This design was run with a modified .lib file in place of the original IHP SG13G2 PDK's. Gate delays, capacitances and power were changed (see the excerpt below), so these are not the results of the original IHP SG13G2. The PDK's .lef, .gds and wire RC files are unchanged.

`src/rtl/bus_arbiter_pkg.sv`:
```
// Shared definitions for the four-master round-robin bus arbiter.
// Owner encoding, arbitration states and default bus widths.
package bus_arbiter_pkg;

  localparam int MASTER_COUNT       = 4;
  localparam int BUS_OWNER_WIDTH    = 2;
  localparam int WORD_ADDRESS_WIDTH = 30;
  localparam int WORD_DATA_WIDTH    = 32;

  typedef logic [BUS_OWNER_WIDTH-1:0] owner_t;

  localparam owner_t BUS_OWNER_MASTER0 = 2'd0;

  typedef enum logic [1:0] {
    STATE_IDLE    = 2'h0,
    STATE_GRANTED = 2'h1,
    STATE_BUSY    = 2'h2
  } arb_state_t;

endpackage

```
`src/rtl/bus_master_multiplexer.sv`:
```
// Owner-indexed select of the master-side access signals onto the shared bus.
// Only the owner's lane is read, so junk on other lanes never reaches the output.
module bus_master_multiplexer
  import bus_arbiter_pkg::*;
#(
  parameter int ADDR_WIDTH = WORD_ADDRESS_WIDTH,
  parameter int DATA_WIDTH = WORD_DATA_WIDTH
) (
  input  owner_t                                   owner,
  input  logic [MASTER_COUNT-1:0][ADDR_WIDTH-1:0]  master_address,
  input  logic [MASTER_COUNT-1:0]                  master_address_strobe_,
  input  logic [MASTER_COUNT-1:0]                  master_read_write,
  input  logic [MASTER_COUNT-1:0][DATA_WIDTH-1:0]  master_write_data,
  output logic [ADDR_WIDTH-1:0]                    owner_address,
  output logic                                     owner_address_strobe_,
  output logic                                     owner_read_write,
  output logic [DATA_WIDTH-1:0]                    owner_write_data
);

  assign owner_address         = master_address[owner];
  assign owner_address_strobe_ = master_address_strobe_[owner];
  assign owner_read_write      = master_read_write[owner];
  assign owner_write_data      = master_write_data[owner];

endmodule

```
`src/rtl/bus_arbiter.sv`:
```
// Round-robin arbiter for four bus masters sharing one slave bus.
// Ownership is held across an outstanding access and handed over with no dead cycle.
module bus_arbiter
  import bus_arbiter_pkg::*;
#(
  parameter int ADDR_WIDTH = WORD_ADDRESS_WIDTH,
  parameter int DATA_WIDTH = WORD_DATA_WIDTH
) (
  input  logic                  clock,
  input  logic                  reset_,
  input  logic                  master0_request_,
  input  logic [ADDR_WIDTH-1:0] master0_address,
  input  logic                  master0_address_strobe_,
  input  logic                  master0_read_write,
  input  logic [DATA_WIDTH-1:0] master0_write_data,
  output logic                  master0_grant_,
  input  logic                  master1_request_,
  input  logic [ADDR_WIDTH-1:0] master1_address,
  input  logic                  master1_address_strobe_,
  input  logic                  master1_read_write,
  input  logic [DATA_WIDTH-1:0] master1_write_data,
  output logic                  master1_grant_,
  input  logic                  master2_request_,
  input  logic [ADDR_WIDTH-1:0] master2_address,
  input  logic                  master2_address_strobe_,
  input  logic                  master2_read_write,
  input  logic [DATA_WIDTH-1:0] master2_write_data,
  output logic                  master2_grant_,
  input  logic                  master3_request_,
  input  logic [ADDR_WIDTH-1:0] master3_address,
  input  logic                  master3_address_strobe_,
  input  logic                  master3_read_write,
  input  logic [DATA_WIDTH-1:0] master3_write_data,
  output logic                  master3_grant_,
  input  logic                  bus_ready_,
  output logic [ADDR_WIDTH-1:0] slave_address,
  output logic                  slave_address_strobe_,
  output logic                  slave_read_write,
  output logic [DATA_WIDTH-1:0] slave_write_data
);

  owner_t     owner;
  arb_state_t state;

  logic [MASTER_COUNT-1:0]                 request;
  logic [MASTER_COUNT-1:0][ADDR_WIDTH-1:0] master_address;
  logic [MASTER_COUNT-1:0]                 master_address_strobe_;
  logic [MASTER_COUNT-1:0]                 master_read_write;
  logic [MASTER_COUNT-1:0][DATA_WIDTH-1:0] master_write_data;
  logic                                    owner_address_strobe_;
  logic                                    owner_request;
  logic                                    owner_strobe;
  logic                                    ready;
  logic                                    rr_found;
  owner_t                                  rr_winner;

  // Search owner+1, owner+2, owner+3, owner; the current owner always comes last.
  function automatic logic [BUS_OWNER_WIDTH:0] rr_search(input owner_t current,
                                                         input logic [MASTER_COUNT-1:0] req);
    owner_t cand;
    owner_t winner;
    logic   found;
    found  = 1'b0;
    winner = current;
    for (int k = 1; k <= MASTER_COUNT; k++) begin
      cand = current + owner_t'(k);
      if (!found && req[cand]) begin
        found  = 1'b1;
        winner = cand;
      end
    end
    return {found, winner};
  endfunction

  assign request = ~{master3_request_, master2_request_, master1_request_, master0_request_};
  assign master_address = {master3_address, master2_address, master1_address, master0_address};
  assign master_address_strobe_ = {master3_address_strobe_, master2_address_strobe_,
                                   master1_address_strobe_, master0_address_strobe_};
  assign master_read_write = {master3_read_write, master2_read_write,
                              master1_read_write, master0_read_write};
  assign master_write_data = {master3_write_data, master2_write_data,
                              master1_write_data, master0_write_data};

  bus_master_multiplexer #(
    .ADDR_WIDTH (ADDR_WIDTH),
    .DATA_WIDTH (DATA_WIDTH)
  ) u_mux (
    .owner                  (owner),
    .master_address         (master_address),
    .master_address_strobe_ (master_address_strobe_),
    .master_read_write      (master_read_write),
    .master_write_data      (master_write_data),
    .owner_address          (slave_address),
    .owner_address_strobe_  (owner_address_strobe_),
    .owner_read_write       (slave_read_write),
    .owner_write_data       (slave_write_data)
  );

  assign owner_request           = request[owner];
  assign owner_strobe            = ~owner_address_strobe_;
  assign ready                   = ~bus_ready_;
  assign {rr_found, rr_winner}   = rr_search(owner, request);

  // A parked owner that is not requesting cannot put a strobe on the bus.
  assign slave_address_strobe_ = (owner_request || state == STATE_BUSY) ?
                                 owner_address_strobe_ : 1'b1;

  assign master0_grant_ = (owner != 2'd0);
  assign master1_grant_ = (owner != 2'd1);
  assign master2_grant_ = (owner != 2'd2);
  assign master3_grant_ = (owner != 2'd3);

  always_ff @(posedge clock or negedge reset_) begin
    if (!reset_) begin
      owner <= BUS_OWNER_MASTER0;
      state <= STATE_IDLE;
    end else begin
      case (state)
        STATE_IDLE: begin
          if (rr_found) begin
            owner <= rr_winner;
            state <= STATE_GRANTED;
          end
        end
        STATE_GRANTED: begin
          if (owner_request && owner_strobe) begin
            if (!ready) state <= STATE_BUSY;
          end else if (!owner_request) begin
            if (rr_found) owner <= rr_winner;
            else          state <= STATE_IDLE;
          end
        end
        STATE_BUSY: begin
          if (ready) begin
            if (owner_request) begin
              state <= STATE_GRANTED;
            end else if (rr_found) begin
              owner <= rr_winner;
              state <= STATE_GRANTED;
            end else begin
              state <= STATE_IDLE;
            end
          end
        end
        default: state <= STATE_IDLE;
      endcase
    end
  end

endmodule

```
`config.mk`:
```
export PLATFORM = ihp-sg13g2
export DESIGN_NAME = bus_arbiter
export DESIGN_NICKNAME = d
export VERILOG_FILES = /design/src/rtl/bus_arbiter_pkg.sv /design/src/rtl/bus_master_multiplexer.sv /design/src/rtl/bus_arbiter.sv
export SDC_FILE = /design/constraint.sdc
export NUM_CORES = 1
export LEC_CHECK = 0
export BUFFER_PORTS_ARGS = -buffer_cell sg13g2_buf_4
export CAP_MARGIN = 10
export CELL_PAD_IN_SITES_DETAIL_PLACEMENT = 0
export CELL_PAD_IN_SITES_GLOBAL_PLACEMENT = 1
export CORE_AREA = 24 24 146 149
export CTS_CLUSTER_DIAMETER = 120
export DETAILED_ROUTE_END_ITERATION = 10
export DIE_AREA = 0 0 170 173
export LIB_FILES = /design/modified/sg13g2_stdcell_typ_1p20V_25C.lib
export PLACE_DENSITY = 0.93
export SLEW_MARGIN = 10
export SYNTH_ARGS = -nofsm -noshare
export SYNTH_HDL_FRONTEND = slang
export SYNTH_SLANG_ARGS = --single-unit
```
`constraint.sdc`:
```
create_clock -name clock -period 2.15 [get_ports clock]
set_input_delay 0.43 -clock clock [delete_from_list [all_inputs] [get_ports clock]]
set_output_delay 0.43 -clock clock [all_outputs]
set_load 0.005 [all_outputs]
```
`ihp-sg13g2_excerpts/config.mk`:
```
# From ihp-sg13g2/config.mk (excerpt)
# A value set with ?= is a default, which the design's own settings replace.
export DONT_USE_CELLS += \
sg13g2_lgcp_1 \
sg13g2_sighold \
sg13g2_slgcp_1 \
sg13g2_dfrbp_2
export MIN_ROUTING_LAYER    ?= Metal2
export MAX_ROUTING_LAYER    ?= Metal5
```
`ihp-sg13g2_excerpts/tech.lef`:
```
# From ihp-sg13g2/lef/sg13g2_tech.lef (excerpt)
LAYER Metal1
  TYPE ROUTING ;
  DIRECTION HORIZONTAL ;
  PITCH 0.42 ;
  WIDTH 0.16 ;
END Metal1
LAYER Metal2
  TYPE ROUTING ;
  DIRECTION VERTICAL ;
  PITCH 0.48 ;
  WIDTH 0.20 ;
END Metal2
LAYER Metal3
  TYPE ROUTING ;
  DIRECTION HORIZONTAL ;
  PITCH 0.42 ;
  WIDTH 0.20 ;
END Metal3
LAYER Metal4
  TYPE ROUTING ;
  DIRECTION VERTICAL ;
  PITCH 0.48 ;
  WIDTH 0.20 ;
END Metal4
LAYER Metal5
  TYPE ROUTING ;
  DIRECTION HORIZONTAL ;
  PITCH 0.42 ;
  WIDTH 0.20 ;
END Metal5
# From ihp-sg13g2/lef/sg13g2_stdcell.lef (excerpt)
SITE CoreSite
  CLASS CORE ;
  SIZE 0.48 BY 3.78 ;
END CoreSite
```
`ihp-sg13g2_excerpts/setRC.tcl`:
```
# From ihp-sg13g2/setRC.tcl (excerpt)
# kohm/um and pF/um, for estimates until the routed wires are extracted.
set_layer_rc -layer Metal2 -resistance 2.53519E-03 -capacitance 1.69121E-04
set_layer_rc -layer Metal3 -resistance 1.54329E-03 -capacitance 1.82832E-04
set_layer_rc -layer Metal4 -resistance 6.31424E-04 -capacitance 1.66454E-04
set_layer_rc -layer Metal5 -resistance 6.84051E-04 -capacitance 8.57431E-05
set_wire_rc -signal -resistance 2.07259E-03 -capacitance 1.73072E-04
set_wire_rc -clock -resistance 2.48603E-03 -capacitance 1.44812E-04
```
`ihp-sg13g2_excerpts/modified/cells.lib`:
```
/* Modified .lib (not the original IHP SG13G2 values) */
/* Excerpt of the modified library that the flow read. Cells: for some kinds of gate, the type with
   the most instances after synthesis (run 1). It also covers part of the worst setup path after
   synthesis (run 1). Some of that path's arcs have their delay table, with only the index points
   near the path's slews and loads. Of an arc's conditions, only those that set its delay on the
   path are kept. Further tables are examples, with their first few index points only. Other cells,
   attributes and tables are omitted. */
/* /design/modified/sg13g2_stdcell_typ_1p20V_25C.lib (modified) */
library (sg13g2_stdcell_typ_1p20V_25C) {
  delay_model : table_lookup;
  capacitive_load_unit (1,pf);
  leakage_power_unit : "1pW";
  time_unit : "1ns";
  voltage_unit : "1V";
  nom_voltage : 1.2;
  power_lut_template (POWER_7x7ds1) {
    variable_1 : input_transition_time;
    variable_2 : total_output_net_capacitance;
  }
  lu_table_template (TIMING_DELAY_7x7ds1) {
    variable_1 : input_net_transition;
    variable_2 : total_output_net_capacitance;
  }
  power_lut_template (passive_POWER_7x1ds1) {
    variable_1 : input_transition_time;
  }
  cell (sg13g2_a21o_1) {
    area : 12.7008;
    cell_leakage_power : 75.9821;
    pin (X) {
      direction : "output";
      function : "((A1*A2)+B1)";
      max_capacitance : 0.3;
      timing () {
        related_pin : "A1";
        timing_sense : positive_unate;
        timing_type : combinational;
        cell_rise (TIMING_DELAY_7x7ds1) {
          index_1 ("0.0186, 0.0966, 0.174");
          index_2 ("0.001, 0.0234");
          values ( \
            "0.079961, 0.149945", \
            "0.115477, 0.185584", \
            "0.140646, 0.211866" \
          );
        }
      }
    }
    pin (A1) {
      direction : "input";
      capacitance : 0.00225559;
    }
    pin (A2) {
      direction : "input";
      capacitance : 0.00233009;
    }
    pin (B1) {
      direction : "input";
      capacitance : 0.00218425;
    }
  }
  cell (sg13g2_and2_1) {
    area : 9.072;
    cell_leakage_power : 99.0792;
    pin (X) {
      direction : "output";
      function : "(A*B)";
      max_capacitance : 0.3;
      timing () {
        related_pin : "A";
        timing_sense : positive_unate;
        timing_type : combinational;
        cell_rise (TIMING_DELAY_7x7ds1) {
          index_1 ("0.0186, 0.0966");
          index_2 ("0.001, 0.0234, 0.039");
          values ( \
            "0.0769051, 0.156695, 0.207391", \
            "0.114245, 0.195164, 0.245772" \
          );
        }
      }
    }
    pin (A) {
      direction : "input";
      capacitance : 0.00200862;
    }
    pin (B) {
      direction : "input";
      capacitance : 0.00200353;
    }
  }
  cell (sg13g2_buf_2) {
    area : 9.072;
    cell_leakage_power : 119.82;
    pin (X) {
      direction : "output";
      function : "A";
      max_capacitance : 0.6;
      timing () {
        related_pin : "A";
        timing_sense : positive_unate;
        timing_type : combinational;
        cell_rise (TIMING_DELAY_7x7ds1) {
          index_1 ("0.0186, 0.0966");
          index_2 ("0.001, 0.0468, 0.078");
          values ( \
            "0.0543863, 0.122416, 0.164868", \
            "0.0907031, 0.159781, 0.202187" \
          );
        }
      }
      internal_power () {
        related_pin : "A";
        rise_power (POWER_7x7ds1) {
          index_1 ("0.0186, 0.0966");
          index_2 ("0.001, 0.0468");
          values ( \
            "0.00611954, 0.00674056", \
            "0.00595275, 0.00641617" \
          );
        }
      }
    }
    pin (A) {
      direction : "input";
      capacitance : 0.00256687;
    }
  }
  cell (sg13g2_buf_4) {
    area : 14.5152;
    pin (X) {
      direction : "output";
      function : "A";
      max_capacitance : 1.2;
      timing () {
        related_pin : "A";
        timing_sense : positive_unate;
        timing_type : combinational;
        cell_rise (TIMING_DELAY_7x7ds1) {
          index_1 ("0.0186, 0.0966");
          index_2 ("0.001, 0.0936");
          values ( \
            "0.0687368, 0.142078", \
            "0.109185, 0.183673" \
          );
        }
      }
    }
    pin (A) {
      direction : "input";
      capacitance : 0.00362811;
    }
  }
  cell (sg13g2_buf_8) {
    area : 23.5872;
    pin (X) {
      direction : "output";
      function : "A";
      max_capacitance : 2.4;
      timing () {
        related_pin : "A";
        timing_sense : positive_unate;
        timing_type : combinational;
        cell_rise (TIMING_DELAY_7x7ds1) {
          index_1 ("0.0186, 0.0966, 0.174");
          index_2 ("0.001, 0.1872");
          values ( \
            "0.0541943, 0.12485", \
            "0.0908681, 0.162664", \
            "0.114728, 0.188428" \
          );
        }
      }
    }
    pin (A) {
      direction : "input";
      capacitance : 0.00839446;
    }
  }
  cell (sg13g2_dfrbpq_1) {
    area : 48.9888;
    cell_leakage_power : 444.149;
    pin (Q) {
      direction : "output";
      function : "IQ";
      max_capacitance : 0.3;
      timing () {
        related_pin : "CLK";
        timing_sense : non_unate;
        timing_type : rising_edge;
        cell_rise (TIMING_DELAY_7x7ds1) {
          index_1 ("0.0186, 0.0966");
          index_2 ("0.001, 0.0234");
          values ( \
            "0.232905, 0.330118", \
            "0.288886, 0.386956" \
          );
        }
      }
    }
    pin (CLK) {
      direction : "input";
      capacitance : 0.00191108;
      internal_power () {
        rise_power (passive_POWER_7x1ds1) {
          index_1 ("0.0186, 0.0966, 0.174");
          values ( \
            "0.00938978, 0.00906142, 0.00908386" \
          );
        }
      }
    }
    pin (D) {
      direction : "input";
      capacitance : 0.000979538;
    }
    pin (RESET_B) {
      direction : "input";
      capacitance : 0.0035098;
    }
    ff (IQ,IQN) {
      clear : "RESET_B'";
      clocked_on : "CLK";
      next_state : "D";
    }
  }
  cell (sg13g2_inv_1) {
    area : 5.4432;
    cell_leakage_power : 42.8422;
    pin (Y) {
      direction : "output";
      function : "!(A)";
      max_capacitance : 0.3;
      timing () {
        related_pin : "A";
        timing_sense : negative_unate;
        timing_type : combinational;
        cell_rise (TIMING_DELAY_7x7ds1) {
          index_1 ("0.0186, 0.0966");
          index_2 ("0.001, 0.0234, 0.039");
          values ( \
            "0.0199478, 0.08235, 0.124293", \
            "0.0386384, 0.123558, 0.167172" \
          );
        }
      }
    }
    pin (A) {
      direction : "input";
      capacitance : 0.00226529;
    }
  }
  cell (sg13g2_mux4_1) {
    area : 38.1024;
    cell_leakage_power : 330.132;
    pin (X) {
      direction : "output";
      function : "(A0*(!S0*!S1))+(A1*(S0*!S1))+(A2*(!S0*S1))+(A3*(S0*S1))";
      max_capacitance : 0.3;
      timing () {
        related_pin : "S0";
        timing_sense : negative_unate;
        timing_type : combinational;
        when : "(A2 * !A3 * S1)";
        cell_fall (TIMING_DELAY_7x7ds1) {
          index_1 ("0.0186, 0.0966, 0.174");
          index_2 ("0.001, 0.0234");
          values ( \
            "0.290304, 0.410911", \
            "0.349298, 0.469694", \
            "0.386931, 0.507196" \
          );
        }
      }
      internal_power () {
        related_pin : "S1";
        rise_power (POWER_7x7ds1) {
          index_1 ("0.0186, 0.0966, 0.174");
          index_2 ("0.001, 0.0234");
          values ( \
            "0.00684155, 0.00711682", \
            "0.00711148, 0.00744489", \
            "0.00736167, 0.00761385" \
          );
        }
      }
    }
    pin (A0) {
      direction : "input";
      capacitance : 0.00214245;
    }
    pin (A1) {
      direction : "input";
      capacitance : 0.002125;
    }
    pin (A2) {
      direction : "input";
      capacitance : 0.00214141;
    }
    pin (A3) {
      direction : "input";
      capacitance : 0.00218896;
    }
    pin (S0) {
      direction : "input";
      capacitance : 0.00635156;
    }
    pin (S1) {
      direction : "input";
      capacitance : 0.0038639;
    }
  }
  cell (sg13g2_nand2b_1) {
    area : 9.072;
    cell_leakage_power : 59.1643;
    pin (Y) {
      direction : "output";
      function : "!(!A_N*B)";
      max_capacitance : 0.3;
      timing () {
        related_pin : "A_N";
        timing_sense : positive_unate;
        timing_type : combinational;
        cell_rise (TIMING_DELAY_7x7ds1) {
          index_1 ("0.0186, 0.0966");
          index_2 ("0.001, 0.0234, 0.039");
          values ( \
            "0.0526108, 0.118739, 0.162695", \
            "0.0862955, 0.153, 0.197145" \
          );
        }
      }
    }
    pin (A_N) {
      direction : "input";
      capacitance : 0.00163679;
    }
    pin (B) {
      direction : "input";
      capacitance : 0.00220852;
    }
  }
  cell (sg13g2_nor3_1) {
    area : 9.072;
    cell_leakage_power : 55.1488;
    pin (Y) {
      direction : "output";
      function : "!(A+B+C)";
      max_capacitance : 0.3;
      timing () {
        related_pin : "A";
        timing_sense : negative_unate;
        timing_type : combinational;
        cell_rise (TIMING_DELAY_7x7ds1) {
          index_1 ("0.0186, 0.0966");
          index_2 ("0.001, 0.0234, 0.039");
          values ( \
            "0.0683223, 0.245286, 0.366806", \
            "0.0910826, 0.269656, 0.391557" \
          );
        }
      }
    }
    pin (A) {
      direction : "input";
      capacitance : 0.00252922;
    }
    pin (B) {
      direction : "input";
      capacitance : 0.0025387;
    }
    pin (C) {
      direction : "input";
      capacitance : 0.00243496;
    }
  }
  cell (sg13g2_o21ai_1) {
    area : 9.072;
    cell_leakage_power : 100.046;
    pin (Y) {
      direction : "output";
      function : "!((A1+A2)*B1)";
      max_capacitance : 0.3;
      timing () {
        related_pin : "A1";
        timing_sense : negative_unate;
        timing_type : combinational;
        cell_rise (TIMING_DELAY_7x7ds1) {
          index_1 ("0.0186, 0.0966");
          index_2 ("0.001, 0.0234, 0.039");
          values ( \
            "0.108952, 0.364512, 0.539504", \
            "0.155418, 0.417332, 0.592785" \
          );
        }
      }
    }
    pin (A1) {
      direction : "input";
      capacitance : 0.0028321;
    }
    pin (A2) {
      direction : "input";
      capacitance : 0.0028061;
    }
    pin (B1) {
      direction : "input";
      capacitance : 0.00269609;
    }
  }
  cell (sg13g2_or2_1) {
    area : 9.072;
    cell_leakage_power : 72.3838;
    pin (X) {
      direction : "output";
      function : "(A+B)";
      max_capacitance : 0.3;
      timing () {
        related_pin : "A";
        timing_sense : positive_unate;
        timing_type : combinational;
        cell_rise (TIMING_DELAY_7x7ds1) {
          index_1 ("0.0186, 0.0966, 0.174");
          index_2 ("0.001, 0.0234, 0.039");
          values ( \
            "0.0755314, 0.163937, 0.222137", \
            "0.125331, 0.214438, 0.272709", \
            "0.157446, 0.247718, 0.305934" \
          );
        }
      }
    }
    pin (A) {
      direction : "input";
      capacitance : 0.00227125;
    }
    pin (B) {
      direction : "input";
      capacitance : 0.00211335;
    }
  }
}
```
# results with the modified .lib
### Word level (Yosys, flattened, before mapping)

Index checks and enable logic that the tools add are counted.

| storage, ports and cells | value |
|---|---|
| bits in registers | 4 |
| input port bits | 263 |
| output and inout port bits | 68 |
| word-level logic and storage cells | 74 |

| cells by class | value |
|---|---|
| add/subtract/negate cells | 3 |
| order comparisons | 4 |
| equal/unequal tests | 11 |
| mux-type cells | 39 |
| bitwise logic cells | 2 |
| reductions and logical operators | 13 |

Operators with widths:

| kind | count |
|---|---|
| 32-bit binary-select mux with 2-bit select | 1 |
| 30-bit binary-select mux with 2-bit select | 1 |
| 32-bit two-way mux | 1 |
| 30-bit two-way mux | 1 |
| 2-bit two-way mux | 14 |
| 1-bit two-way mux | 13 |
| 1-bit binary-select mux with 2-bit select | 6 |
| 2-bit by 3-bit < comparator with 1-bit output (second input constant) | 4 |
| 2-bit one-hot mux with 3 select lines | 2 |
| 2-bit != test (second input constant) | 5 |
| 3-bit != test (second input constant) | 3 |
| 5-bit AND reduction | 1 |
| 2-bit adder (second input constant) | 2 |
| 1-bit logical AND | 4 |
| 4-bit inverter | 1 |
| 1-bit logical NOT | 3 |
| 3-bit AND reduction | 1 |
| 3-bit nonzero test | 1 |
| 2-bit by 1-bit adder with 2-bit output (second input constant) | 1 |
| 2-bit by 1-bit equality test with 1-bit output (second input constant) | 1 |
| 2-bit equality test (second input constant) | 1 |
| 2-bit logical NOT | 1 |
| 2-bit by 1-bit != test with 1-bit output (second input constant) | 1 |
| 2-bit nonzero test | 1 |
| 2 further kinds | 2 |

### Longest topological paths before layout

Gate-level depths: netlist (run 1).

| logic depth | value |
|---|---|
| word-level depth | 17 |
| gate-level depth with buffers | 7 |
| depth with buffers taken out | 5 |

### Modules after synthesis

From an unflattened synthesis (run 1), not the netlist that was laid out.

| second synthesis, totals | value |
|---|---|
| cells, all modules | 130 |
| area, all modules | 3479.9 sq um |

Modules (own cells, without submodules):

| module | instances | cells each | area each (sq um) | sequential area each (sq um) |
|---|---|---|---|---|
| bus_master_multiplexer | 1 | 78 | 2819.6 | 0.0 |
| bus_arbiter | 1 | 52 | 660.4 | 196.0 |

### Least setup slack after synthesis (run 1)

Ideal clock, no wire load.

| timing path | value |
|---|---|
| path kind | register -> output |
| start point | register owner[1] |
| end point | output slave_address[11] |
| arrival time | 1017 ps |
| required time | 1720 ps |
| setup slack | 703 ps |
| stages on the path, launching flop included | 5 |
| path buffers | 3 |
| cell sequence | dfrbpq_1 -> buf_8 -> buf_4 -> buf_2 -> mux4_1 |

| between the ends | value |
|---|---|
| cells in the longest elaborated chain, start to end | 2 |

RTL lines:

| element | line | text |
|---|---|---|
| start, declared | bus_arbiter.sv:42 | `owner_t owner;` |
| start signal, assigned | bus_arbiter.sv:121 | `owner <= rr_winner;` |
| start signal, assigned | bus_arbiter.sv:129 | `if (rr_found) owner <= rr_winner;` |
| start signal, assigned | bus_arbiter.sv:138 | `owner <= rr_winner;` |
| 30-bit binary-select mux with 2-bit select | bus_master_multiplexer.sv:20 | `assign owner_address = master_address[owner];` |
| 30-bit two-way mux (implied by the code) | bus_master_multiplexer.sv:20 |  |
| end, declared | bus_arbiter.sv:36 | `output logic [ADDR_WIDTH-1:0] slave_address,` |

Every way passes these cells. The select of a mux whose other input is x is not followed.

### Final worst setup path (run 1)

| timing path | value |
|---|---|
| start point | register owner[1] |
| end point | output slave_write_data[1] |

| between the ends | value |
|---|---|
| cells in the longest elaborated chain, start to end | 2 |

RTL lines:

| element | line | text |
|---|---|---|
| 32-bit binary-select mux with 2-bit select | bus_master_multiplexer.sv:23 | `assign owner_write_data = master_write_data[owner];` |
| 32-bit two-way mux (implied by the code) | bus_master_multiplexer.sv:23 |  |
| end, declared | bus_arbiter.sv:39 | `output logic [DATA_WIDTH-1:0] slave_write_data` |

Every way passes these cells. The select of a mux whose other input is x is not followed.

### Cells and area after synthesis (run 1), for the excerpt's cell types

Instances and area:

| library cell | count | area (sq um) |
|---|---|---|
| mux4_1 | 65 | 2476.7 |
| buf_2 | 12 | 108.9 |
| o21ai_1 | 10 | 90.7 |
| nand2b_1 | 5 | 45.4 |
| dfrbpq_1 | 4 | 196.0 |
| buf_4 | 4 | 58.1 |
| and2_1 | 4 | 36.3 |
| nor3_1 | 4 | 36.3 |
| buf_8 | 3 | 70.8 |
| a21o_1 | 3 | 38.1 |
| inv_1 | 3 | 16.3 |
| or2_1 | 1 | 9.1 |
| types not in the excerpt (12) | 25 | 275.8 |
| total | 143 | 3458.2 |

### Worst setup path after synthesis (run 1), arc by arc

Ideal clock, no wire load.

| start of the path | value |
|---|---|
| path kind | register -> output |
| launch clock arrival | 0.0000 ns |

Arc by arc:

| library cell | pins | edge in and out | input slew (ns) | fanout | load capacitance (pF) | arc delay (ns) |
|---|---|---|---|---|---|---|
| dfrbpq_1 | CLK->Q | rise->rise | 0.0000 | 1 | 0.0085 | 0.2522 |
| buf_8 | A->X | rise->rise | 0.0686 | 9 | 0.0316 | 0.0895 |
| buf_4 | A->X | rise->rise | 0.0304 | 10 | 0.0319 | 0.0994 |
| buf_2 | A->X | rise->rise | 0.0474 | 10 | 0.0757 | 0.1755 |
| mux4_1 | S0->X | rise->fall | 0.1576 | 1 | 0.0050 | 0.4005 |

| at the end point | value |
|---|---|
| arrival time | 1.0170 ns |
| required time | 1.7200 ns |
| setup slack | 0.7030 ns |

# results with the modified .lib
==> results of run 1 <==
-- layout make-up --
cell class | instances | area share [%]
Timing Repair Buffer | 363 | 60.70
Multi-Input combinational cell | 117 | 36.22
Sequential cell | 4 | 2.359
Clock buffer | 3 | 0.5242
Inverter | 3 | 0.1966
-- flip-flops by register name, indices dropped and copies added (netlist names) --
name   flops
owner      2
state      2
-- critical path, stage by stage, from the launching register on --
cell and delay (ns):
dfrbpq_1 0.39, buf_2 0.19, buf_1 0.24, mux4_1 0.45
buf_4 0.10
-- metrics by stage --
step | power [uW] | util (%) | hold WS [ns] | area, um2 | cells
after floorplan | 1742 | - | 0.5113 | 3458 | 143
after global placement | 2739 | 56.03 | 0.5485 | 8263 | 487
after detailed placement | 2770 | 56.03 | 0.5691 | 8263 | 487
after CTS | 2829 | 56.32 | 0.4779 | 8306 | 490
after global routing | 2983 | 56.32 | 0.4779 | 8306 | 490
final | 2809 | 56.32 | 0.4764 | 8306 | 490
-- how the worst max path moves through the flow --
stage / from / end / slack, ns
after floorplan: owner[1] / slave_address[11] / 0.70
after global placement: owner[1] / slave_address[9] / 0.41
after detailed placement: owner[1] / slave_write_data[1] / 0.36
after CTS: owner[1] / slave_write_data[1] / 0.19
after global routing: owner[1] / slave_write_data[1] / 0.12
final: owner[1] / slave_write_data[1] / 0.20
-- kinds of logic (layout without fill, tap and decap cells) --
group / count (synthesis) / count (layout) / synth area share, %
AO/OA/AOI/OAI: 16 / 16 / 4.669
flip-flops: 4 / 4 / 5.666
buffers and inverters: 22 / 369 / 7.345
multiplexers: 69 / 69 / 73.71
AND/OR/NAND/NOR: 32 / 32 / 8.604
-- power by group through the flow --
stage          combinational, uW  clock, uW  sequential [uW]
6_report                    2600       49.1              158
2_1_floorplan               1610          0              137
5_1_grt                     2760       55.2              166
3_3_place_gp                2580          0              156
3_5_place_dp                2610          0              162
4_1_cts                     2620       50.6              161
-- cells in the mapped netlist --
cell type  instances
nand3b_1           1
and2_1             4
dfrbpq_1           4
buf_4              4
nand3_1            2
o21ai_1           10
mux2_1             4
mux4_1            65
nor3_1             4
buf_8              3
inv_1              3
a21o_1             3
nor2_1             4
a21oi_1            2
buf_2             12
or2_1              1
nand2_1            5
nor2b_1            1
nand2b_1           5
a221oi_1           1
nand2_2            1
nor4_2             1
nor2_2             1
nand4_1            2
-- layer usage --
metal / vias up / share of wire [%] / global-route usage (%)
Metal1: 1403 / - / -
Metal2: 1171 / 52 / 22.66
Metal3: 13 / 48 / 15.77
Metal4: 0 / 0.19 / 0
Metal5: - / 0 / 0
==> reports/qor.yml, run 1 <==
nets: 755
ctsHoldBuffers: 0
cts_setup_buffers: 0
critPathRequiredTime_ns: 1.72
ys_ff_latch: 4
fmaxAchievable_mhz: 513.4
drt-pass1-iter-count: 4
reg2reg_depth: 6
post-route-min-period_ns: 1.948
slew_violations: 0
syn_nets: 406
r2r_end: "owner[1]"
reg2reg_slack_ns: 0.50
n_antenna_cell: 0
holdPathStages: 2
num_rows: 32
ios: 331
mostFrequentLayoutCells: "buf_4, mux4_1, buf_1"
status: "completed"
grt_antenna_before_repair: 0
p_int_uw: 1816
ys_types: 24
worst_hold_path.endpoint: "state[1]"
cp-start-kind: "flop"
syn2layout_area_growth_pct: 140.2
worstMarginPinSlew_ns: 0.2632
syn_inst: 143
power.density_mw_per_mm2: 338.2
numCtsBuffers: 3
power.static_leakage_uw: 0.3832
root_buffer: "buf_4"
worst-path-max-fanout: 7
dp_slack_ns: 0.3629
via_count: 2587
p_comb_share_pct: 92.6
path_class: "flop to primary output"
place.gp.congestion: 0.6743
die_y_um: 173
drt-total-wl_mm: 21.79
tns_ns: 0
vias_per_cell: 5.280
finalSetupViolations: 0
seqPwrFrac_pct: 5.6
endpoint_kind: "primary output"
synthTopCellsByArea: "mux4_1, dfrbpq_1, buf_2"
regToRegStartpoint: "owner[1]"
dr_wl_metal3_mm: 10.44
clock_skew_ns: 0.0005503
track_usage_pct: 9.449
p_switching_uw: 993.2
arrival_ns: 1.52
synth_largest_area_cell: "mux4_1"
holdCritPathClass: "input port to flop"
fp.dieW_um: 170
final_common_cell: "buf_4"
hp-start: "bus_ready_"
ff_latch_area_um2: 196.0
swShare_pct: 35.35
grt_pass1_vias: 2982
multi_input_area_mm2: 0.003008
synth.top_cell.area_share_pct: 71.62
die-area_mm2: 0.02941
clock_sinks: 4
syn-cell-area_mm2: 0.003458
cts_buffer_depth: 2
yosysSeqAreaShare_pct: 5.666
cts_tree: "built"
ys.warnings.count: 1
port_buffers: 330
initial_utilization_pct: 23.45
ir_worst_vdd_mv: 4.388
dp_hpwl_mm: 20.72
avgSynthCellArea_um2: 24.18
grt.overflow.total: 0
drc_errors: 0
cts_resized: 0
fin_crit_sh_pct: 90.60
setup_ws_ns: 0.2020
cts_max_level: 1
num-fill-cells: 773
drt-metal2-wl_mm: 11.31
clk_latency_ns: 0.15
rsz0062_at_grt: "no"
drtIter0Drc: 121
clockPowerShare_pct: 1.7
hold_viol: 0
wl_per_cell_um: 44.46
grt_pass1_wl_mm: 29.21
grt_max_degree: 9
layout-drive-gt1-share_pct: 70.00
drv_fanout: 0
dr_wl_metal4_um: 42
n_tap_cell: 0
cap_violations: 0
coreArea_mm2: 0.01475
relSlewSlack_pct: 89.50
clkTransAtPathRegs_ns: 0.02
detail-route-antenna-nets: 0
No activity file was read; power rests on OpenSTA's default activity.
==> run 2: changes to the inputs <==
--- a/config.mk
+++ b/config.mk
@@ -7,13 +7,15 @@
 export LEC_CHECK = 0
 export BUFFER_PORTS_ARGS = -buffer_cell sg13g2_buf_4
 export CAP_MARGIN = 10
-export CELL_PAD_IN_SITES_DETAIL_PLACEMENT = 0
+export CELL_PAD_IN_SITES_DETAIL_PLACEMENT = 1
 export CELL_PAD_IN_SITES_GLOBAL_PLACEMENT = 1
 export CORE_AREA = 24 24 146 149
+export CTS_BUF_LIST = sg13g2_buf_4 sg13g2_buf_8
 export CTS_CLUSTER_DIAMETER = 120
 export DETAILED_ROUTE_END_ITERATION = 10
 export DIE_AREA = 0 0 170 173
 export LIB_FILES = /design/modified/sg13g2_stdcell_typ_1p20V_25C.lib
+export MAX_ROUTING_LAYER = Metal4
 export PLACE_DENSITY = 0.93
 export SLEW_MARGIN = 10
 export SYNTH_ARGS = -nofsm -noshare
# results with the modified .lib
==> run 2 against run 1 <==
- first-iteration DRC count down 8.3%
- global-route usage up 4.6 points
- utilization unchanged
- hold slack worse by 0.0019 ns
- power increased by 0.63%
- critical endpoint unchanged
- critical path depth did not move
- via count increased by 4.9%
- combinational power hardly changed
==> reports/qor.yml, run 2 (synthesized netlist as in run 1, its figures left out) <==
num-fill-cells: 954  # +23%
grt.metal3_usage_pct: 16.41  # +0.64 points
cap_violations: 0  # unchanged
dp_hpwl_mm: 22.32  # +7.7%
hold_viol: 0  # unchanged
relSlewSlack_pct: 89.01  # -0.49 points
crit_chain: "buf_2, buf_1, mux4_1, buf_4"
dp.cells: 487  # unchanged
final_common_cell: "buf_4"
arrival_ns: 1.50  # -0.02 ns
final_cells: 490  # unchanged
post-route-min-period_ns: 1.934  # -0.01440 ns
fin_util_pct: 56.32  # unchanged
n_antenna_cell: 0  # unchanged
grt.overflow.total: 0  # unchanged
worstMarginPinSlew_ns: 0.2755  # +0.01229 ns
via_count: 2713  # +4.9%
coreArea_mm2: 0.01475  # unchanged
path_class: "flop to primary output"
initial_utilization_pct: 23.45  # unchanged
crit_family: "buffers and inverters"
power.static_leakage_uw: 0.3421  # -11%
drc_errors: 0  # unchanged
fmaxAchievable_mhz: 517.2  # +0.74%
holdPathStages: 2  # unchanged
clkTransAtPathRegs_ns: 0.02  # about the same
ctsHoldBuffers: 0  # unchanged
track_usage_pct: 14.05  # +4.6 points
ir_worst_vdd_mv: 3.064  # -30%
worst_hold_path.endpoint: "state[1]"
wl_per_cell_um: 47.74  # +7.4%
clock_sinks: 4  # unchanged
numCtsBuffers: 3  # unchanged
mostFrequentLayoutCells: "buf_4, mux4_1, buf_1"
status: "completed"
r2r_end: "owner[1]"
fp.dieW_um: 170  # unchanged
place.gp.congestion: 0.8539  # +27%
fin_crit_sh_pct: 89.93  # -0.67 points
reg_top3: "owner (2), state (2)"
cts_max_level: 1  # unchanged
cts_buffer_depth: 2  # unchanged
vias_per_cell: 5.537  # +4.9%
cts_tree: "built"
drv_fanout: 0  # unchanged
clock_skew_ns: 0.0006280  # +0.00007773 ns
cp_num_buf_inv: 3  # unchanged
num_rows: 32  # unchanged
port_buffers: 330  # unchanged
hp-start: "bus_ready_"
nets: 755  # unchanged
die_y_um: 173  # unchanged
n_tap_cell: 0  # unchanged
rsz0062_at_grt: "no"
cp-start-kind: "flop"
finalSetupViolations: 0  # unchanged
fin_area_mm2: 0.008306  # unchanged
clk_latency_ns: 0.15  # about the same
holdCritPathClass: "input port to flop"
place_area_mm2: 0.008263  # unchanged
grt_max_degree: 9  # unchanged
reg2reg_slack_ns: 0.45  # -0.05 ns
cts_setup_buffers: 0  # unchanged
grt_pass1_vias: 3023  # +1.4%
drt-total-wl_mm: 23.40  # +7.4%
detail-route-antenna-nets: 0  # unchanged
ios: 331  # unchanged
power.density_mw_per_mm2: 340.3  # +0.63%
syn2layout_area_growth_pct: 140.2  # unchanged
grt_pass1_wl_mm: 31.33  # +7.3%
critPathRequiredTime_ns: 1.72  # about the same
tns_ns: 0  # unchanged
critPathSlowestCell: "mux4_1"
reg2reg_depth: 7  # +1
critPathMaxStageDelay_ns: 0.45  # about the same
slew_violations: 0  # unchanged
grt_antenna_before_repair: 0  # unchanged
grt_util_metal4_pct: 0.1345  # +0.13 points
cts_resized: 0  # unchanged
drt-pass1-iter-count: 4  # unchanged
layout-drive-gt1-share_pct: 70.00  # unchanged
die-area_mm2: 0.02941  # unchanged
drtIter0Drc: 111  # -8.3%
regToRegStartpoint: "owner[0]"
root_buffer: "buf_4"
endpoint_kind: "primary output"
worst-path-max-fanout: 7  # unchanged
busiest_layer: "Metal2"
use_metal2_pct: 25.01  # +2.3 points
[run 2: cell counts in the layout (fill, tap and decap cells not counted)]
Identical to the previous run, type by type.
[run 2: area by class of cell]
cell class	count	area, um2	share of cell area (%)
Timing Repair Buffer	363	5042	60.70
Multi-Input combinational cell	117	3008	36.22
Sequential cell	4	196.0	2.359
Inverter	3	16.33	0.1966
Clock buffer	3	43.55	0.5242
[run 2: metal layers]
layer | wire, um | up-vias
Metal3 | 10940 | 28
Metal5 | 0 | -
Metal4 | 151 | 0
Metal1 | - | 1406
Metal2 | 12300 | 1279
[run 2: how the worst max path moves through the flow]
stage	start	to	cells after the start
after floorplan	owner[1]	slave_address[11]	4
after global placement	owner[1]	slave_address[9]	5
after detailed placement	owner[1]	slave_write_data[1]	4
after CTS	owner[1]	slave_write_data[1]	4
after global routing	owner[1]	slave_write_data[1]	4
final	owner[1]	slave_write_data[1]	4
[run 2: worst reg2reg max path: cells and delay by family (launching register included)]
kind | cells | stage delay [ns]
muxes | 1 | 0.27
buffers and inverters | 2 | 0.33
and+or+nand+nor | 4 | 0.50
DFF | 1 | 0.41
[run 2: power by group]
group	switching [uW]	internal, uW	total [uW]
Clock	17.4	31.8	49.5
Combinational	959	1660	2620
Sequential	34.0	125	159
Total	1010	1820	2830
[run 2: stage by stage]
stage | hold slack, ns | power, uW | setup WS, ns
finish | 0.4745 | 2827 | 0.2164
global route | 0.4793 | 3004 | 0.1055
CTS | 0.4765 | 2848 | 0.1923
detailed placement | 0.5894 | 2788 | 0.3626
global placement | 0.5485 | 2739 | 0.4095
floorplan | 0.5113 | 1742 | 0.7030
==> run 3: changes to the inputs <==
--- a/config.mk
+++ b/config.mk
@@ -5,18 +5,19 @@
 export SDC_FILE = /design/constraint.sdc
 export NUM_CORES = 1
 export LEC_CHECK = 0
+export ABC_AREA = 1
 export BUFFER_PORTS_ARGS = -buffer_cell sg13g2_buf_4
 export CAP_MARGIN = 10
 export CELL_PAD_IN_SITES_DETAIL_PLACEMENT = 1
 export CELL_PAD_IN_SITES_GLOBAL_PLACEMENT = 1
-export CORE_AREA = 24 24 146 149
+export CORE_AREA = 30 30 157 160
 export CTS_BUF_LIST = sg13g2_buf_4 sg13g2_buf_8
-export CTS_CLUSTER_DIAMETER = 120
+export CTS_CLUSTER_DIAMETER = 30
 export DETAILED_ROUTE_END_ITERATION = 10
-export DIE_AREA = 0 0 170 173
+export DIE_AREA = 0 0 187 190
 export LIB_FILES = /design/modified/sg13g2_stdcell_typ_1p20V_25C.lib
 export MAX_ROUTING_LAYER = Metal4
-export PLACE_DENSITY = 0.93
+export PLACE_DENSITY = 0.95
 export SLEW_MARGIN = 10
 export SYNTH_ARGS = -nofsm -noshare
 export SYNTH_HDL_FRONTEND = slang
# results with the modified .lib
==> run 3 against run 2 <==
- synthesized cell count up 120%
- first-iteration DRC count rose to 2.7 times the previous value
- non-clock buffer count up 12
- highest routed layer unchanged
- clock power down 0.8%
- critical path type unchanged
- power down 3.7%
- largest cell class unchanged
- sequential power down 5%
- flip-flop and latch count unchanged
- hold slack worse by 0.0035 ns
- synthesized area down 14%
- setup slack worse by 0.036 ns
- critical endpoint is now slave_address[19]
==> reports/qor.yml, run 3 <==
status: "completed"
seqPwrFrac_pct: 5.5  # about the same
ys_ff_latch: 4  # unchanged
grt.overflow.total: 0  # unchanged
clock_sinks: 4  # unchanged
rsz0062_at_grt: "no"
critPathSlowestCell: "dfrbpq_1"
vias_per_cell: 5.669  # +2.4%
drv_fanout: 0  # unchanged
critPathMaxStageDelay_ns: 0.34  # -0.11 ns
swShare_pct: 55.63  # +20 points
avgSynthCellArea_um2: 9.636  # -60%
drt-total-wl_mm: 27.90  # +19%
grt_max_degree: 9  # unchanged
ir_worst_vdd_mv: 6.377  # +110%
clk_latency_ns: 0.15  # about the same
synth_ff_type: "dfrbpq_1"
port_buffers: 330  # unchanged
worstMarginPinSlew_ns: 0.2833  # +0.007871 ns
clkTransAtPathRegs_ns: 0.02  # about the same
synth.most_common_cell: "a22oi_1"
syn2layout_area_growth_pct: 166.5
ys_types: 20  # -17%
nets: 923  # +22%
layout-drive-gt1-share_pct: 54.10  # -16 points
synthTopCellsByArea: "a22oi_1, nand2_1, nor2_1"
endpoint_kind: "primary output"
reg_top3: "owner (2), state (2)"
ys_top_cells_by_count: "a22oi_1, nand2_1, nor2_1"
dp_hpwl_mm: 26.12  # +17%
cts_setup_buffers: 0  # unchanged
synth_xor_area_share_pct: 0  # unchanged
place.gp.congestion: 0.8312  # -2.7%
coreArea_mm2: 0.01629  # +10%
via_count: 3730  # +37%
p_switching_uw: 1514  # +50%
relSlewSlack_pct: 88.70  # -0.31 points
ctsHoldBuffers: 0  # unchanged
ios: 331  # unchanged
hold_viol: 0  # unchanged
crit_family: "buffers and inverters"
fin_crit_sh_pct: 91.62  # +1.7 points
drtIter0Drc: 295  # +170%
fp.dieW_um: 187  # +10%
syn-cell-area_mm2: 0.002977  # -14%
post-route-min-period_ns: 1.970  # +0.03623 ns
wl_per_cell_um: 42.39  # -11%
syn_inst: 309  # +120%
cp_common_cell: "buf_1"
power.density_mw_per_mm2: 342.9  # +0.76%
cap_violations: 0  # unchanged
drc_errors: 0  # unchanged
initial_utilization_pct: 18.28  # -5.2 points
die-area_mm2: 0.03553  # +21%
cts_buffer_depth: 2  # unchanged
die_y_um: 190  # +9.8%
n_antenna_cell: 0  # unchanged
ys.warnings.count: 1  # unchanged
path_class: "flop to primary output"
clock_skew_ns: 0.001366  # +0.0007384 ns
power.static_leakage_uw: 0.4001  # +17%
synthMuxAreaShare_pct: 0  # -74 points
yosysSeqAreaShare_pct: 6.592  # +0.93 points
worst-path-max-fanout: 8  # +1
clockPowerShare_pct: 1.8  # about the same
p_int_uw: 1207  # -34%
cts_tree: "built"
syn_nets: 572  # +41%
slew_violations: 0  # unchanged
cp-start-kind: "flop"
p_comb_share_pct: 92.7  # about the same
n_tap_cell: 0  # unchanged
arrival_ns: 1.54  # +0.04 ns
holdCritPathClass: "flop to flop"
cts_max_level: 1  # unchanged
drt-pass1-iter-count: 5  # +1
cp_num_buf_inv: 5  # +2
synth_comb_area_leader: "compound AO/OA/AOI/OAI gates"
final_common_cell: "buf_4"
grt_pass1_vias: 3907  # +29%
fmaxAchievable_mhz: 507.7  # -1.8%
root_buffer: "buf_4"
drt-metal2-wl_mm: 15.08  # +23%
critPathRequiredTime_ns: 1.72  # about the same
synth-simple-area-share_pct: 34.49  # +26 points
synth_compound_area_share_pct: 48.00  # +43 points
num_rows: 34  # +6.3%
numCtsBuffers: 3  # unchanged
mostFrequentLayoutCells: "buf_4, a22oi_1, nand2_1"
grt_pass1_wl_mm: 37.14  # +19%
synth.top_cell.area_share_pct: 45.98  # -26 points
fin_util_pct: 48.73  # -7.6 points
tns_ns: 0  # unchanged
crit_chain: "buf_1, nor2_1, buf_8, buf_1, buf_1, a22oi_1, nand2_1, buf_4"
finalSetupViolations: 0  # unchanged
grt_antenna_before_repair: 0  # unchanged
dr_wl_metal4_mm: 1.006  # +570%
ys_area_mm2: 0.002973
detail-route-antenna-nets: 0  # unchanged
synth_largest_area_cell: "a22oi_1"
dr_wl_metal3_mm: 11.81  # +7.9%
track_usage_pct: 13.76  # -0.30 points
cts_resized: 0  # unchanged
## run 3: worst min-delay path, cell delays in order (launching register included)
cell,delay (ns)
dfrbpq_1,0.30
nor2_1,0.08
nor2_1,0.04
## run 3: cell type report
type | count | area (um2)
clock buffers | 3 | 43.55
fillers | 1255 | 8350
inverters | 12 | 79.83
multi-input cells | 264 | 2457
flip-flops and latches | 4 | 196.0
repair buffers | 375 | 5160
## run 3: logic make-up (layout without fill, tap and decap cells)
logic type / count (synthesis) / after routing
compound gates: 132 / 132
buf+inv: 41 / 390
flops: 4 / 4
simple gates: 132 / 132
## run 3: final timing paths
check                      startpoint           endpoint  slack (ns)  cells after the start
max in group asynchronous      reset_           owner[1]        1.61                      1
hold / removal               owner[1]           owner[1]        0.47                      2
min in group asynchronous      reset_           state[1]        0.51                      1
setup reg to reg             owner[1]           owner[0]        0.58                     13
setup / recovery             owner[0]  slave_address[19]        0.18                      8
hold reg to reg              owner[1]           owner[1]        0.47                      2
## run 3: power by group through the flow
stage | logic [uW] | clock network (uW) | registers [uW]
after floorplan | 1020 | 0 | 142
after global placement | 2400 | 0 | 148
after detailed placement | 2530 | 0 | 150
after CTS | 2540 | 49.8 | 150
after global routing | 2790 | 54.4 | 152
final | 2520 | 49.1 | 151
## run 3: layer usage
| metal | global-route usage (%) | share of wire [%] | vias to the layer above |
|---|---|---|---|
| Metal1 | - | - | 1857 |
| Metal5 | - | 0 | - |
| Metal3 | 14.53 | 42 | 108 |
| Metal4 | 0.4458 | 3.6 | 0 |
| Metal2 | 26.09 | 54 | 1765 |
## run 3: stage by stage
step	power [uW]	setup slack [ns]	std cells	cell area, um2	hold slack [ns]
global route	2994	0.06214	658	7936	0.5092
global placement	2552	0.4079	655	7893	0.4462
CTS	2742	0.1766	658	7936	0.4679
detailed placement	2680	0.3480	655	7893	0.4505
finish	2721	0.1802	658	7936	0.4710
floorplan	1161	0.9068	309	2977	0.4185
